File: config.mk
export PLATFORM = ihp-sg13g2
export DESIGN_NAME = alu_issue
export DESIGN_NICKNAME = d
export VERILOG_FILES = /design/src/rtl/alu_issue.sv
export SDC_FILE = /design/constraint.sdc
export NUM_CORES = 1
export LEC_CHECK = 0
export ABC_AREA = 1
export BUFFER_PORTS_ARGS = -buffer_cell sg13g2_buf_2
export CORE_MARGIN = 20
export CORE_UTILIZATION = 41
export CTS_CLUSTER_DIAMETER = 200
export DETAILED_ROUTE_END_ITERATION = 6
export HOLD_SLACK_MARGIN = 0.05
export PLACE_DENSITY_LB_ADDON = 0.1
export SYNTH_ARGS = -nofsm -noshare
export SYNTH_HDL_FRONTEND = slang
export SYNTH_SLANG_ARGS = --single-unit
File: constraint.sdc
create_clock -name clock -period 2.8 [get_ports clock]
set_input_delay 0.28 -clock clock [delete_from_list [all_inputs] [get_ports clock]]
set_output_delay 0.28 -clock clock [all_outputs]
set_load 0.1 [all_outputs]
File: src/rtl/alu_issue.sv
// alu_issue: issue stage in front of the combinational ALU.
//   Decodes a MIPS instruction plus its register operands into the ALU A/B/ALUfn
//   inputs and a destination register, then registers them. A one-entry skid
//   buffer absorbs back-pressure so nothing is dropped or duplicated.
// Ports:
//   clock, reset_n         rising-edge clock, asynchronous active-low reset
//   in_valid/in_ready      upstream handshake (instr, rs_data, rt_data)
//   out_valid/out_ready    downstream handshake (A, B, ALUfn, dest, we, illegal)
//   ALUfn = {subtract, bool1, bool0, shft, math}
module alu_issue #(
  parameter int N = 32
) (
  input  logic         clock,
  input  logic         reset_n,
  input  logic         in_valid,
  output logic         in_ready,
  input  logic [31:0]  instr,
  input  logic [N-1:0] rs_data,
  input  logic [N-1:0] rt_data,
  output logic         out_valid,
  input  logic         out_ready,
  output logic [N-1:0] A,
  output logic [N-1:0] B,
  output logic [4:0]   ALUfn,
  output logic [4:0]   dest,
  output logic         we,
  output logic         illegal
);

  localparam logic [4:0] FN_ADD  = 5'b00001;
  localparam logic [4:0] FN_SUB  = 5'b10001;
  localparam logic [4:0] FN_AND  = 5'b00000;
  localparam logic [4:0] FN_OR   = 5'b00100;
  localparam logic [4:0] FN_XOR  = 5'b01000;
  localparam logic [4:0] FN_NOR  = 5'b01100;
  localparam logic [4:0] FN_SLT  = 5'b10011;
  localparam logic [4:0] FN_SLTU = 5'b10111;
  localparam logic [4:0] FN_SLL  = 5'b00010;
  localparam logic [4:0] FN_SRL  = 5'b01010;
  localparam logic [4:0] FN_SRA  = 5'b01110;

  typedef enum logic [1:0] {EMPTY, ONE, TWO} state_t;

  function automatic logic [N-1:0] sext16(input logic [15:0] v);
    return {{(N-16){v[15]}}, v};
  endfunction

  function automatic logic [N-1:0] zext16(input logic [15:0] v);
    return {{(N-16){1'b0}}, v};
  endfunction

  function automatic logic [N-1:0] zext5(input logic [4:0] v);
    return {{(N-5){1'b0}}, v};
  endfunction

  logic [5:0]  op, funct;
  logic [4:0]  rt, rd, shamt;
  logic [15:0] imm;
  logic        unused_rs;

  assign op        = instr[31:26];
  assign rt        = instr[20:16];
  assign rd        = instr[15:11];
  assign shamt     = instr[10:6];
  assign funct     = instr[5:0];
  assign imm       = instr[15:0];
  // The rs register number is resolved upstream; only its value arrives here.
  assign unused_rs = ^instr[25:21];

  logic [N-1:0] d_a, d_b;
  logic [4:0]   d_fn, d_dest;
  logic         d_ok;

  always_comb begin
    d_a    = '0;
    d_b    = '0;
    d_fn   = FN_ADD;
    d_dest = '0;
    d_ok   = 1'b1;
    if (op == 6'h00) begin
      d_dest = rd;
      d_b    = rt_data;
      d_a    = rs_data;
      unique case (funct)
        6'h20, 6'h21: d_fn = FN_ADD;
        6'h22, 6'h23: d_fn = FN_SUB;
        6'h24:        d_fn = FN_AND;
        6'h25:        d_fn = FN_OR;
        6'h26:        d_fn = FN_XOR;
        6'h27:        d_fn = FN_NOR;
        6'h2A:        d_fn = FN_SLT;
        6'h2B:        d_fn = FN_SLTU;
        6'h00: begin d_fn = FN_SLL; d_a = zext5(shamt); end
        6'h02: begin d_fn = FN_SRL; d_a = zext5(shamt); end
        6'h03: begin d_fn = FN_SRA; d_a = zext5(shamt); end
        6'h04:        d_fn = FN_SLL;
        6'h06:        d_fn = FN_SRL;
        6'h07:        d_fn = FN_SRA;
        default:      d_ok = 1'b0;
      endcase
    end else begin
      d_dest = rt;
      d_a    = rs_data;
      unique case (op)
        6'h08, 6'h09: begin d_fn = FN_ADD;  d_b = sext16(imm); end
        6'h0A:        begin d_fn = FN_SLT;  d_b = sext16(imm); end
        6'h0B:        begin d_fn = FN_SLTU; d_b = sext16(imm); end
        6'h0C:        begin d_fn = FN_AND;  d_b = zext16(imm); end
        6'h0D:        begin d_fn = FN_OR;   d_b = zext16(imm); end
        6'h0E:        begin d_fn = FN_XOR;  d_b = zext16(imm); end
        // lui is an sll of the zero-extended immediate by 16.
        6'h0F:        begin d_fn = FN_SLL;  d_b = zext16(imm); d_a = N'(16); end
        default:      d_ok = 1'b0;
      endcase
    end
    if (!d_ok) begin
      d_a    = '0;
      d_b    = '0;
      d_fn   = FN_ADD;
      d_dest = '0;
    end
  end

  state_t state, state_nx;
  logic   accept, consume, load_out, load_skid, from_skid;

  // in_ready depends only on the state register, never on out_ready.
  assign in_ready  = (state != TWO);
  assign out_valid = (state != EMPTY);
  assign accept    = in_valid & in_ready;
  assign consume   = out_valid & out_ready;

  always_ff @(posedge clock or negedge reset_n) begin
    if (!reset_n) state <= EMPTY;
    else          state <= state_nx;
  end

  always_comb begin
    state_nx  = state;
    load_out  = 1'b0;
    load_skid = 1'b0;
    from_skid = 1'b0;
    case (state)
      EMPTY: if (accept) begin state_nx = ONE; load_out = 1'b1; end
      ONE: begin
        if (accept && consume)   load_out = 1'b1;
        else if (accept) begin   state_nx = TWO; load_skid = 1'b1; end
        else if (consume)        state_nx = EMPTY;
      end
      TWO: if (consume) begin state_nx = ONE; load_out = 1'b1; from_skid = 1'b1; end
      default: state_nx = EMPTY;
    endcase
  end

  logic [N-1:0] skid_a, skid_b;
  logic [4:0]   skid_fn, skid_dest;
  logic         skid_ok;

  always_ff @(posedge clock or negedge reset_n) begin
    if (!reset_n) begin
      skid_a    <= '0;
      skid_b    <= '0;
      skid_fn   <= '0;
      skid_dest <= '0;
      skid_ok   <= 1'b0;
    end else if (load_skid) begin
      skid_a    <= d_a;
      skid_b    <= d_b;
      skid_fn   <= d_fn;
      skid_dest <= d_dest;
      skid_ok   <= d_ok;
    end
  end

  always_ff @(posedge clock or negedge reset_n) begin
    if (!reset_n) begin
      A       <= '0;
      B       <= '0;
      ALUfn   <= '0;
      dest    <= '0;
      we      <= 1'b0;
      illegal <= 1'b0;
    end else if (load_out) begin
      A       <= from_skid ? skid_a    : d_a;
      B       <= from_skid ? skid_b    : d_b;
      ALUfn   <= from_skid ? skid_fn   : d_fn;
      dest    <= from_skid ? skid_dest : d_dest;
      we      <= from_skid ? skid_ok   : d_ok;
      illegal <= from_skid ? ~skid_ok  : ~d_ok;
    end
  end

endmodule

File: ihp-sg13g2_excerpts/config.mk
# From ihp-sg13g2/config.mk (excerpt)
# The design's config.mk overrides what is set with ?=.
export DONT_USE_CELLS += \
sg13g2_lgcp_1 \
sg13g2_sighold \
sg13g2_slgcp_1 \
sg13g2_dfrbp_2
export MIN_ROUTING_LAYER    ?= Metal2
export MAX_ROUTING_LAYER    ?= Metal5
File: ihp-sg13g2_excerpts/tech.lef
# From ihp-sg13g2/lef/sg13g2_tech.lef (excerpt)
LAYER Metal2
  TYPE ROUTING ;
  DIRECTION VERTICAL ;
  PITCH 0.48 ;
  WIDTH 0.20 ;
END Metal2
LAYER Metal3
  TYPE ROUTING ;
  DIRECTION HORIZONTAL ;
  PITCH 0.42 ;
  WIDTH 0.20 ;
END Metal3
LAYER Metal4
  TYPE ROUTING ;
  DIRECTION VERTICAL ;
  PITCH 0.48 ;
  WIDTH 0.20 ;
END Metal4
LAYER Metal5
  TYPE ROUTING ;
  DIRECTION HORIZONTAL ;
  PITCH 0.42 ;
  WIDTH 0.20 ;
END Metal5
# From ihp-sg13g2/lef/sg13g2_stdcell.lef (excerpt)
SITE CoreSite
  CLASS CORE ;
  SIZE 0.48 BY 3.78 ;
END CoreSite
File: ihp-sg13g2_excerpts/setRC.tcl
# From ihp-sg13g2/setRC.tcl (excerpt)
# Resistance in kohm and capacitance in pF, per um of wire. Final timing uses extracted values instead.
set_layer_rc -layer Metal2 -resistance 2.53519E-03 -capacitance 1.69121E-04
set_layer_rc -layer Metal3 -resistance 1.54329E-03 -capacitance 1.82832E-04
set_layer_rc -layer Metal4 -resistance 6.31424E-04 -capacitance 1.66454E-04
set_layer_rc -layer Metal5 -resistance 6.84051E-04 -capacitance 8.57431E-05
set_wire_rc -signal -resistance 2.07259E-03 -capacitance 1.73072E-04
set_wire_rc -clock -resistance 2.48603E-03 -capacitance 1.44812E-04
File: ihp-sg13g2_excerpts/cells.lib
/* An excerpt, not the whole library; the values are those that the flow read. It holds, for a
   selection of cell families, the type with the most total area after synthesis of the first run.
   Some cells of the worst setup path after synthesis of the first run are included. Delay tables
   are given for some arcs of that path, cut to the rows and columns near its slews and loads. Of an
   arc's conditions, only those that set its delay on the path are kept. Everything else is left
   out. */
/* ihp-sg13g2/lib/sg13g2_stdcell_typ_1p20V_25C.lib */
library (sg13g2_stdcell_typ_1p20V_25C) {
  delay_model : table_lookup;
  capacitive_load_unit (1,pf);
  leakage_power_unit : "1pW";
  time_unit : "1ns";
  voltage_unit : "1V";
  nom_temperature : 25;
  nom_voltage : 1.2;
  operating_conditions (sg13g2_stdcell_typ_1p20V_25C) {
    process : 1;
    temperature : 25;
    voltage : 1.2;
  }
  lu_table_template (TIMING_DELAY_7x7ds1) {
    variable_1 : input_net_transition;
    variable_2 : total_output_net_capacitance;
  }
  cell (sg13g2_a21oi_1) {
    area : 9.072;
    cell_leakage_power : 114.477;
    pin (Y) {
      direction : "output";
      function : "!((A1*A2)+B1)";
    }
    pin (A1) {
      direction : "input";
      capacitance : 0.00301392;
    }
    pin (A2) {
      direction : "input";
      capacitance : 0.00304949;
    }
    pin (B1) {
      direction : "input";
      capacitance : 0.00287829;
    }
  }
  cell (sg13g2_a21oi_2) {
    area : 14.5152;
    pin (Y) {
      direction : "output";
      function : "!((A1*A2)+B1)";
      timing () {
        related_pin : "B1";
        timing_sense : negative_unate;
        timing_type : combinational;
        when : "(A1 * !A2)";
        cell_fall (TIMING_DELAY_7x7ds1) {
          index_1 ("0.0186, 0.0966");
          index_2 ("0.001, 0.0468");
          values ( \
            "0.0200406, 0.0739098", \
            "0.0394624, 0.119988" \
          );
        }
      }
    }
    pin (A1) {
      direction : "input";
      capacitance : 0.00581304;
    }
    pin (A2) {
      direction : "input";
      capacitance : 0.00608028;
    }
    pin (B1) {
      direction : "input";
      capacitance : 0.00564011;
    }
  }
  cell (sg13g2_buf_4) {
    area : 14.5152;
    pin (X) {
      direction : "output";
      function : "A";
      timing () {
        related_pin : "A";
        timing_sense : positive_unate;
        timing_type : combinational;
        cell_fall (TIMING_DELAY_7x7ds1) {
          index_1 ("0.0186, 0.0966");
          index_2 ("0.001, 0.0936");
          values ( \
            "0.0624446, 0.126646", \
            "0.0998451, 0.165055" \
          );
        }
      }
    }
    pin (A) {
      direction : "input";
      capacitance : 0.00370215;
    }
  }
  cell (sg13g2_dfrbpq_1) {
    area : 48.9888;
    cell_leakage_power : 510.516;
    pin (Q) {
      direction : "output";
      function : "IQ";
    }
    pin (CLK) {
      direction : "input";
      capacitance : 0.00276968;
    }
    pin (D) {
      direction : "input";
      capacitance : 0.00141962;
    }
    pin (RESET_B) {
      direction : "input";
      capacitance : 0.00508666;
    }
    ff (IQ,IQN) {
      clear : "RESET_B'";
      clocked_on : "CLK";
      next_state : "D";
    }
  }
  cell (sg13g2_inv_1) {
    area : 5.4432;
    pin (Y) {
      direction : "output";
      function : "!(A)";
      timing () {
        related_pin : "A";
        timing_sense : negative_unate;
        timing_type : combinational;
        cell_rise (TIMING_DELAY_7x7ds1) {
          index_1 ("0.0186, 0.0966");
          index_2 ("0.001, 0.0234, 0.039");
          values ( \
            "0.0205647, 0.0848969, 0.128137", \
            "0.0398334, 0.127379, 0.172342" \
          );
        }
      }
    }
    pin (A) {
      direction : "input";
      capacitance : 0.00286745;
    }
  }
  cell (sg13g2_nand2_2) {
    area : 10.8864;
    cell_leakage_power : 160.595;
    pin (Y) {
      direction : "output";
      function : "!(A*B)";
      timing () {
        related_pin : "A";
        timing_sense : negative_unate;
        timing_type : combinational;
        cell_rise (TIMING_DELAY_7x7ds1) {
          index_1 ("0.0186, 0.0966, 0.174");
          index_2 ("0.001, 0.0468");
          values ( \
            "0.0204448, 0.0866931", \
            "0.0389719, 0.129352", \
            "0.0479238, 0.162963" \
          );
        }
      }
    }
    pin (A) {
      direction : "input";
      capacitance : 0.00559162;
    }
    pin (B) {
      direction : "input";
      capacitance : 0.00571313;
    }
  }
}
; ---- The excerpt's cells in the synthesized netlist of the first run
[synth_cell_usage]
columns = cell, count, total_area_um2
row1 = dfrbpq_1, 153, 7495.3
row2 = nand2_2, 126, 1371.7
row3 = a21oi_1, 112, 1016.1
row4 = inv_1, 146, 794.7
row5 = buf_4, 13, 188.7
row6 = a21oi_2, 2, 29.0
row7 = types not in the excerpt (16), 451, 4042.8
row8 = all cells, 1003, 14938.3

; ---- Cell delays on the worst setup path before layout of the first run
; OpenSTA, ideal clock, no wires.
[synth_launch]
kind = flip-flop to flip-flop
launch_clock_arrival_ns = 0.0000
[synth_path_arcs]
columns = cell, pins, edge_in_out, in_slew_ns, fanout, load_cap_pF, arc_delay_ns
row1 = dfrbpq_1, CLK to Q, rise to fall, 0.0000, 3, 0.0081, 0.1628
row2 = nand2b_1, A_N to Y, fall to fall, 0.0350, 2, 0.1028, 0.4911
row3 = nor2_1, B to Y, fall to rise, 0.5777, 1, 0.0030, 0.1289
row4 = nor2_1, A to Y, rise to fall, 0.1207, 1, 0.0028, 0.0625
row5 = inv_1, A to Y, fall to rise, 0.0391, 1, 0.0058, 0.0407
row6 = a21oi_2, B1 to Y, rise to fall, 0.0355, 4, 0.0106, 0.0367
row7 = buf_4, A to X, fall to fall, 0.0601, 10, 0.0256, 0.0996
row8 = buf_2, A to X, fall to fall, 0.0355, 10, 0.0281, 0.1055
row9 = a21oi_1, B1 to Y, fall to rise, 0.0552, 1, 0.0060, 0.0874
row10 = nand2_2, B to Y, rise to fall, 0.0819, 1, 0.0055, 0.0637
row11 = nand2_2, A to Y, fall to rise, 0.0354, 1, 0.0014, 0.0251
[synth_capture]
arrival_time_ns = 1.3040
required_ns = 2.6807
path_slack_ns = 1.3767

==> results of run 1 <==
through the flow:
step	utilization [%]	cells
final	51.6	1287
after global routing	51.6	1287
after CTS	51.6	1287
after detailed placement	47.2	1230
after global placement	47.2	1230
after floorplan	-	1003
repair_timing:
item / in CTS / in global routing
hold buffers: 1 / 0
hold endpoints to repair: 1 / 0
setup buffers: 0 / 0
area by class of cell:
cell class	count	share of cell area (%)
Inverter	151	4.62
Multi-Input combinational cell	628	32.1
Timing Repair Buffer	299	13.7
Clock inverter	7	0.209
Sequential cell	153	41.1
Clock buffer	49	8.26
cells in the final DEF, fill, tap and decap left out, drive strengths merged:
cell         netlist  routed
o21ai             78      78
nor2              52      52
buf               71     347
a22oi             40      40
nand2b             3       3
nor3               1       1
nand3             86      86
a21oi            114     114
nand2            218     218
dfrbpq           153     153
and2              27      27
nor2b              2       2
mux2               7       7
dlygate4sd3        0       1
inv              151     158
worst min path at each step:
stage,start,endpoint,slack [ns],cells past startpoint
after floorplan,skid_ok$_DFFE_PN0P_,skid_ok$_DFFE_PN0P_,0.27,2
after global placement,skid_ok$_DFFE_PN0P_,skid_ok$_DFFE_PN0P_,0.28,2
after detailed placement,skid_ok$_DFFE_PN0P_,skid_ok$_DFFE_PN0P_,0.28,2
after CTS,in_valid,state[0]$_DFFE_PN0P_,0.11,4
after global routing,in_valid,state[0]$_DFFE_PN0P_,0.12,4
final,in_valid,state[0]$_DFFE_PN0P_,0.14,4
power groups by stage:
stage               Clock, mW  Sequential (mW)  Combinational (mW)
CTS                      2.49             4.26                3.26
finish                   2.46             4.25                3.22
detailed placement          0             4.28                3.25
global placement            0             4.27                3.23
global route             2.59             4.32                3.44
floorplan                   0             5.76               0.993
metal layers:
layer,vias to the layer above,GRT usage (%),part of all wire [%]
Metal1,3899,-,-
Metal2,3283,19.1,52
Metal3,59,14.1,47
Metal4,2,0,0.88
Metal5,-,0,0.0060
cell families (layout without fill, tap and decap cells):
kind of cell           Yosys count  in the layout  share of synthesized area, %
AOI/OAI and AO/OA              232            232                          14.6
buffers and inverters          222            506                          10.7
DFF                            153            153                          50.2
muxes                            7              7                         0.850
and+or+nand+nor                389            389                          23.6
sequential cells by signal, indices dropped and copies added (netlist names):
| register | cells |
|---|---|
| A | 32 |
| ALUfn | 5 |
| B | 32 |
| dest | 5 |
| illegal | 1 |
| skid_a | 32 |
| skid_b | 32 |
| skid_dest | 5 |
| skid_fn | 5 |
| skid_ok | 1 |
| state | 2 |
| we | 1 |
worst max-delay path: cells and delay by family:
family / cells / cell delay [ns]
buffers and inverters: 7 / 1.17
AO/OA/AOI/OAI: 2 / 0.29
AND/OR/NAND/NOR: 4 / 0.26
==> run metrics, run 1 <==
FF-to-FF setup slack=1.19 ns; predominant post-synthesis flop cell=dfrbpq_1; htree depth=5; P_int=6.45 mW; clk slew on worst S/H paths=0.03 ns; Crit Path Class=in -> reg; # IOs=178; number of fill cells=2115; largest net degree at the start of global routing=17; gate count after technology mapping=1003; setup TNS=0 ns; Setup crit end kind=flip-flop; CP Cell Sequence=dlygate4sd3_1 -> buf_2 -> inv_1 -> nor2_2 -> nor2_1 -> inv_1 -> a21oi_2 -> buf_2 -> buf_1 -> buf_1 -> a21oi_1 -> nand2_2 -> nand2_2; Net Sw Frac=35.0%; CTS root buf=buf_8; Synth cell types=22; Syn Std Cell Area=14900 µm²; Place WS=0.758 ns; port buffer count=172; pwr dens=545 nW/µm²; Resize count post-CTS=0; core area=35300 µm²; Antenna Violating Nets Remaining=0; WL Metal3=15.7 mm; Reg area=7500 µm²; area leader, netlist=dfrbpq_1; global-route wire length before repair=51.0 mm; final setup vio count=0; YS warnings=1; RSZ-0062 raised after global routing=false; nets=1382; Seq/Total Area, Yosys=50.2%; RD Place Congestion=0.545; number of DRC markers in iteration 0=318; Metal2 Wirelength=17.3 mm; Clock Skews=0.00484 ns; final hold vios=0; failing checks=fanout limit; Clock Tree Buf Depth=3; worst hold slack=0.139 ns; Slew @ Worst Pin=0.329 ns; post-synthesis register bit count=153; CTS tree=built; hold crit path type=in -> reg; Worst EP required=3.05 ns; CP Launch Point=out_ready; Layout area overhead=21.9%; Net Count, Synth=1103; combinational share of power=32.4%; worst vdd ir=19800 µV; hpwl dp=26.0 mm; Critical Path Fanout Max=8; post-route cell area=18200 µm²; vias in the first global route=7832; leakage power figure=1170 nW; n_taps=0; Final Max Slew Viols=0; Rows=49; terminus of the critical flop-to-flop path=A[13]$_DFFE_PN0P_; initial antenna violation count=0; DR pass1 iterations=4; final wirelength=33.3 mm; Sink Count=153; RR Startpoint=state[1]$_DFFE_PN0P_; Crit-path slowest cell=dlygate4sd3_1; Min Clock Period, post-route=1.74 ns; antenna diode count=0; Yosys top cell area share=50.2%; Die Area=53300 µm²; DR WL Metal4=292 µm; Slew HR=86.9%; capture point of the critical path=A[13]$_DFFE_PN0P_; worst r2r path cells=13; Via density=5.63; Setup WS post-layout=1.06 ns; Clk Latency, worst-skew pair=0.37 ns; Post-synth top cells=dfrbpq_1, inv_1, nand2_2, a21oi_1, nand2_1; fmax=573 MHz; die span in y=231 µm; grt ovf=0; most frequent cell after synthesis=dfrbpq_1; Clock Power Share=24.8%; total power=9.93 mW; status=finished with violations; layout cell share with drive strength beyond 1=28.4%; arrival time at the worst endpoint=2.00 ns; Startpoint Class=input port; Synth area leaders=dfrbpq_1, nand2_2, a21oi_1, inv_1, nand3_1; Vias=7243; Initial Utilization=42.3%; max-cap violation count=0; TritonCTS Buffers=49; area post-placement=16700 µm²; WL per Instance=25.9 µm; footprint of the multi-input gates=5840 µm²; max incr delay on CP=0.37 ns; syn avg cell area=14.9 µm²; die width=231 µm; fin crit share=62.3%; all-layer global routing usage=8.18%; sequential fraction of design power=42.8%; DRC viols=0; max-fanout violation count=1; Sw Pwr=3.48 mW
(Power assumes the default switching activity.)
==> inputs of run 2 (changes only) <==
- clock period: 2.8 -> 1.45 ns (I/O delays scaled with it)
==> run metrics, run 2 (synthesis gave the netlist of run 1 again) <==
status=finished with violations; failing checks=fanout limit; DRC viols=0 (unchanged); commonest non-fill, non-tap cell in the layout=buf_2; Slew HR=90.1% (+3.2 points); setup TNS=0 ns (unchanged); final wirelength=34.2 mm (+2.9%); Reg area=7500 µm² (unchanged); fin crit share=89.3%; most frequent cells in the layout=buf_2, dfrbpq_1, inv_1, nand2_2; total power=19.5 mW (+96%); final setup vio count=0 (unchanged); Startpoint Class=input port; Critical Path Fanout Max=8 (unchanged); largest net degree at the start of global routing=17 (unchanged); setup repair bufs after CTS=0 (unchanged); antenna diode count=0 (unchanged); vias in the first global route=8204 (+4.7%); RD Place Congestion=0.550 (+0.81%); Clk Latency, worst-skew pair=0.37 ns (about the same); post-route cell area=19500 µm² (+7.2%); Worst EP required=1.70 ns (-1.35 ns); htree depth=5 (unchanged); Layout area overhead=30.7%; DR pass1 iterations=4 (unchanged); Via density=5.57 (-1.1%); worst hold slack=0.0677 ns (-0.0717 ns); Rows=49 (unchanged); Initial Utilization=42.3% (unchanged); CTS tree=built; Crit Path Class=in -> reg; layout cell share with drive strength beyond 1=30.6% (+2.3 points); Setup crit end kind=flip-flop; number of fill cells=2049 (-3.1%); # IOs=178 (unchanged); n_taps=0 (unchanged); footprint of the multi-input gates=5840 µm² (unchanged); CTS root buf=buf_8; Antenna Violating Nets Remaining=0 (unchanged); Slew @ Worst Pin=0.248 ns (-0.0803 ns); WL per Instance=25.0 µm (-3.4%); Vias=7633 (+5.4%); pwr dens=998 nW/µm² (+83%); nets=1466 (+6.1%); die span in y=231 µm (unchanged); hpwl dp=26.7 mm (+2.4%); terminus of the critical flop-to-flop path=A[2]$_DFFE_PN0P_; number of DRC markers in iteration 0=355 (+12%); max-cap violation count=0 (unchanged); port buffer count=172 (unchanged); worst r2r path cells=12 (-1); Clock Skews=0.00513 ns (+0.000291 ns); RR Startpoint=state[1]$_DFFE_PN0P_; Final Max Slew Viols=0 (unchanged); all-layer global routing usage=8.51% (+0.32 points); arrival time at the worst endpoint=1.55 ns (-0.45 ns); FF-to-FF setup slack=0.17 ns (-1.02 ns); leakage power figure=1110 nW (-4.7%); Clock Tree Buf Depth=3 (unchanged); max-fanout violation count=1 (unchanged); hold crit path type=in -> reg; TritonCTS Buffers=49 (unchanged); RSZ-0062 raised after global routing=false; worst vdd ir=21200 µV (+7.0%); fmax=773 MHz; worst hold path cell count=5 (+1); Hold EP=skid_b[14]$_DFFE_PN0P_; Sink Count=153 (unchanged); Min Clock Period, post-route=1.29 ns; Die Area=53300 µm² (unchanged); final core utilization=55.3% (+3.7 points); grt ovf=0 (unchanged); area post-placement=17300 µm² (+3.8%); clk slew on worst S/H paths=0.03 ns (about the same); hold path startpoint=rt_data[14]; die width=231 µm (unchanged); initial antenna violation count=0 (unchanged); global-route wire length before repair=53.0 mm (+4.0%); final hold vios=0 (unchanged); core area=35300 µm² (unchanged)
run 2: cell count changes in the layout (fill, tap and decap cells not counted), sizes merged:
cell         delta
dlygate4sd3    +41
buf            +43
run 2: area by class of cell:
cell class / count / share of cell area, %
flip-flops and latches: 153 / 38.4
clock inverters: 7 / 0.195
repair buffers: 383 / 19.5
inverters: 151 / 4.32
clock buffers: 49 / 7.70
multi-input cells: 628 / 29.9
run 2: through the flow:
stage | setup slack [ns] | cells
after global placement | 0.0467 | 1271
after global routing | 0.00128 | 1371
after detailed placement | 0.0496 | 1273
after CTS | 0.0999 | 1369
after floorplan | 0.0267 | 1003
final | 0.156 | 1371
run 2: per-layer routing:
layer   GRT usage, %  routed length [µm]  up-vias
Metal1             -                   -     4075
Metal5             0                   0        -
Metal2          20.1               17500     3462
Metal3          14.4               16000       96
Metal4        0.0732                 728        0
run 2: power breakdown:
group / switching (mW) / internal [mW]
combinational: 4.85 / 1.65
clock: 1.48 / 3.28
sequential: 0.458 / 7.76
total: 6.79 / 12.7
run 2: worst max path at each step:
| stage | from | end | slack, ns | cells after the start |
|---|---|---|---|---|
| after floorplan | state[0]$_DFFE_PN0P_ | A[23]$_DFFE_PN0P_ | 0.03 | 10 |
| after global placement | instr[26] | B[8]$_DFFE_PN0P_ | 0.05 | 11 |
| after detailed placement | instr[26] | we$_DFFE_PN0P_ | 0.05 | 12 |
| after CTS | state[1]$_DFFE_PN0P_ | B[7]$_DFFE_PN0P_ | 0.1 | 9 |
| after global routing | state[1]$_DFFE_PN0P_ | A[3]$_DFFE_PN0P_ | 0.001 | 12 |
| final | out_ready | A[2]$_DFFE_PN0P_ | 0.16 | 12 |
run 2: worst max-delay path: stages:
cell and delay, ns:
dlygate4sd3_1 0.36, buf_2 0.09, inv_1 0.07, nor2_2 0.08
nor2_1 0.06, inv_1 0.04, a21oi_2 0.15, buf_8 0.14
buf_1 0.15, buf_1 0.14, nand2_1 0.07, nand2_2 0.04
run 2: repair_timing:
item,4_1_cts,5_1_grt
endpoints found under the hold margin,45,3
gates resized for setup,0,2
setup endpoints to repair,0,3
hold buffers,40,2
==> inputs of run 3 (changes only) <==
- CTS_BUF_LIST: unset -> sg13g2_buf_8
- REMOVE_ABC_BUFFERS: unset -> 1
==> run metrics, run 3 (synthesis gave the netlist of run 1 again) <==
status=finished with violations; failing checks=fanout limit; port buffer count=172 (unchanged); vias in the first global route=8009 (-2.4%); pwr dens=1000 nW/µm² (+0.20%); DR pass1 iterations=4 (unchanged); Critical Path Fanout Max=8 (unchanged); max-cap violation count=0 (unchanged); Antenna Violating Nets Remaining=0 (unchanged); GR Util Metal4=0.0977% (+0.024 points); Rows=49 (unchanged); WP buf/inv=8 (+1); busiest grt layer=Metal2; commonest non-fill, non-tap cell in the layout=buf_2; final setup vio count=0 (unchanged); final hold vios=0 (unchanged); Min Clock Period, post-route=1.35 ns (+0.0576 ns); Via density=5.55 (-0.29%); DR WL Metal4=487 µm (-33%); worst vdd ir=12200 µV (-42%); Metal3 GRT Util=13.7% (-0.74 points); max-fanout violation count=1 (unchanged); setup TNS=0 ns (unchanged); WL per Instance=25.2 µm (+0.82%); global-route wire length before repair=52.4 mm (-1.1%); final wirelength=33.5 mm (-2.2%); most frequent cells in the layout=buf_2, dfrbpq_1, inv_1, nand2_2, a21oi_1; capture point of the critical path=B[3]$_DFFE_PN0P_; die span in y=231 µm (unchanged); hold crit path type=in -> reg; layout cell share with drive strength beyond 1=31.8% (+1.2 points); Worst EP required=1.62 ns (-0.08 ns); initial antenna violation count=0 (unchanged); Final Max Slew Viols=0 (unchanged); Clk Latency, worst-skew pair=0.30 ns (-0.07 ns); RD Place Congestion=0.556 (+1.2%); worst r2r path cells=13 (+1); WL Metal3=15.0 mm (-6.2%); fmax=740 MHz (-4.3%); all-layer global routing usage=8.39% (-0.11 points); Setup crit end kind=flip-flop; Sink Count=153 (unchanged); Crit-path slowest cell=dlygate4sd3_1; terminus of the critical flop-to-flop path=B[3]$_DFFE_PN0P_; Initial Utilization=42.3% (unchanged); Crit Path Class=in -> reg; n_taps=0 (unchanged); worst hold path cell count=4 (-1); die width=231 µm (unchanged); nets=1425 (-2.8%); clk slew on worst S/H paths=0.03 ns (about the same); DRC viols=0 (unchanged); CP Cell Sequence=dlygate4sd3_1 -> buf_2 -> inv_1 -> nor2_2 -> nor2_1 -> inv_1 -> a21oi_2 -> buf_4 -> buf_2 -> buf_1 -> buf_4 -> a21oi_1 -> a22oi_1; Vias=7383 (-3.3%); hpwl dp=26.2 mm (-1.6%); RSZ-0062 raised after global routing=true; Layout area overhead=23.9%; Die Area=53300 µm² (unchanged); number of fill cells=2118 (+3.4%); leakage power figure=1150 nW (+3.4%); RR Startpoint=state[1]$_DFFE_PN0P_; family with the most delay on the worst path=buffers and inverters; grt ovf=0 (unchanged); CTS root buf=buf_8; Clock Tree Buf Depth=3 (unchanged); Slew @ Worst Pin=0.240 ns (-0.00859 ns); final core utilization=52.5% (-2.9 points); Critical Path Stages=13 (+1); core area=35300 µm² (unchanged); Clock Skews=0.00467 ns (-0.000461 ns); htree depth=5 (unchanged); Slew HR=90.4% (+0.34 points); Metal2 Wirelength=18.0 mm (+2.8%); fin crit share=93.2% (+4.0 points); arrival time at the worst endpoint=1.52 ns (-0.03 ns); number of DRC markers in iteration 0=280 (-21%); # IOs=178 (unchanged); total power=18.5 mW (-5.0%); Startpoint Class=input port; antenna diode count=0 (unchanged); CP Launch Point=out_ready; GR Util Metal2=20.5% (+0.41 points); FF-to-FF setup slack=0.16 ns (about the same); CTS tree=built; largest net degree at the start of global routing=17 (unchanged); TritonCTS Buffers=49 (unchanged); max incr delay on CP=0.36 ns (about the same)
==> run 3: cell count changes in the layout (fill, tap and decap cells not counted), sizes merged <==
| cell | delta |
|---|---|
| dlygate4sd3 | -41 |
==> run 3: timing repair <==
item	in CTS	in global routing
endpoints found under the setup margin	4	33
pin swaps	0	1
resized for setup	0	10
endpoints found under the hold margin	1	0
hold buffers	1	0
setup buffers	1	1
==> run 3: final cells by class <==
type,count,area (µm²),area share (%)
clock buffer,49,1160,6.24
clock inverter,7,38.1,0.206
inverter,151,842,4.55
sequential,153,7500,40.5
timing repair buffer,342,3140,17.0
multi-input combinational,628,5840,31.5
==> run 3: report_power, final <==
group	switching, mW	internal [mW]	total (mW)
registers	0.456	7.76	8.22
logic	4.84	1.64	6.48
clock network	1.33	2.48	3.81
total	6.63	11.9	18.5
==> run 3: worst min-delay path: cells and delay by family <==
kind / cells / cell delay, ns
AOI/OAI and AO/OA: 1 / 0.05
buffers and inverters: 2 / 0.09
and+or+nand+nor: 1 / 0.05
==> run 3: worst min path at each step <==
stage / endpoint / from / slack (ns)
finish: state[0]$_DFFE_PN0P_ / in_valid / 0.08
global route: skid_a[25]$_DFFE_PN0P_ / rs_data[25] / 0.07
CTS: state[0]$_DFFE_PN0P_ / in_valid / 0.06
detailed placement: skid_ok$_DFFE_PN0P_ / skid_ok$_DFFE_PN0P_ / 0.28
global placement: skid_ok$_DFFE_PN0P_ / skid_ok$_DFFE_PN0P_ / 0.28
floorplan: state[1]$_DFFE_PN0P_ / out_ready / 0.23
==> run 3: metrics by stage <==
stage / hold WS (ns) / instances / cell area [µm²] / worst slack [ns]
after global routing: 0.0714 / 1330 / 18500 / -0.00522
after CTS: 0.0614 / 1329 / 18500 / 0.0436
after global placement: 0.281 / 1269 / 17200 / 0.0628
final: 0.0803 / 1330 / 18500 / 0.0979
after detailed placement: 0.283 / 1271 / 17200 / -0.0642
after floorplan: 0.228 / 932 / 14200 / -1.77
==> run 3: layer usage <==
metal,share of wire [%],vias to the layer above
Metal3,45,94
Metal1,-,3991
Metal4,1.5,0
Metal2,54,3298
Metal5,0,-
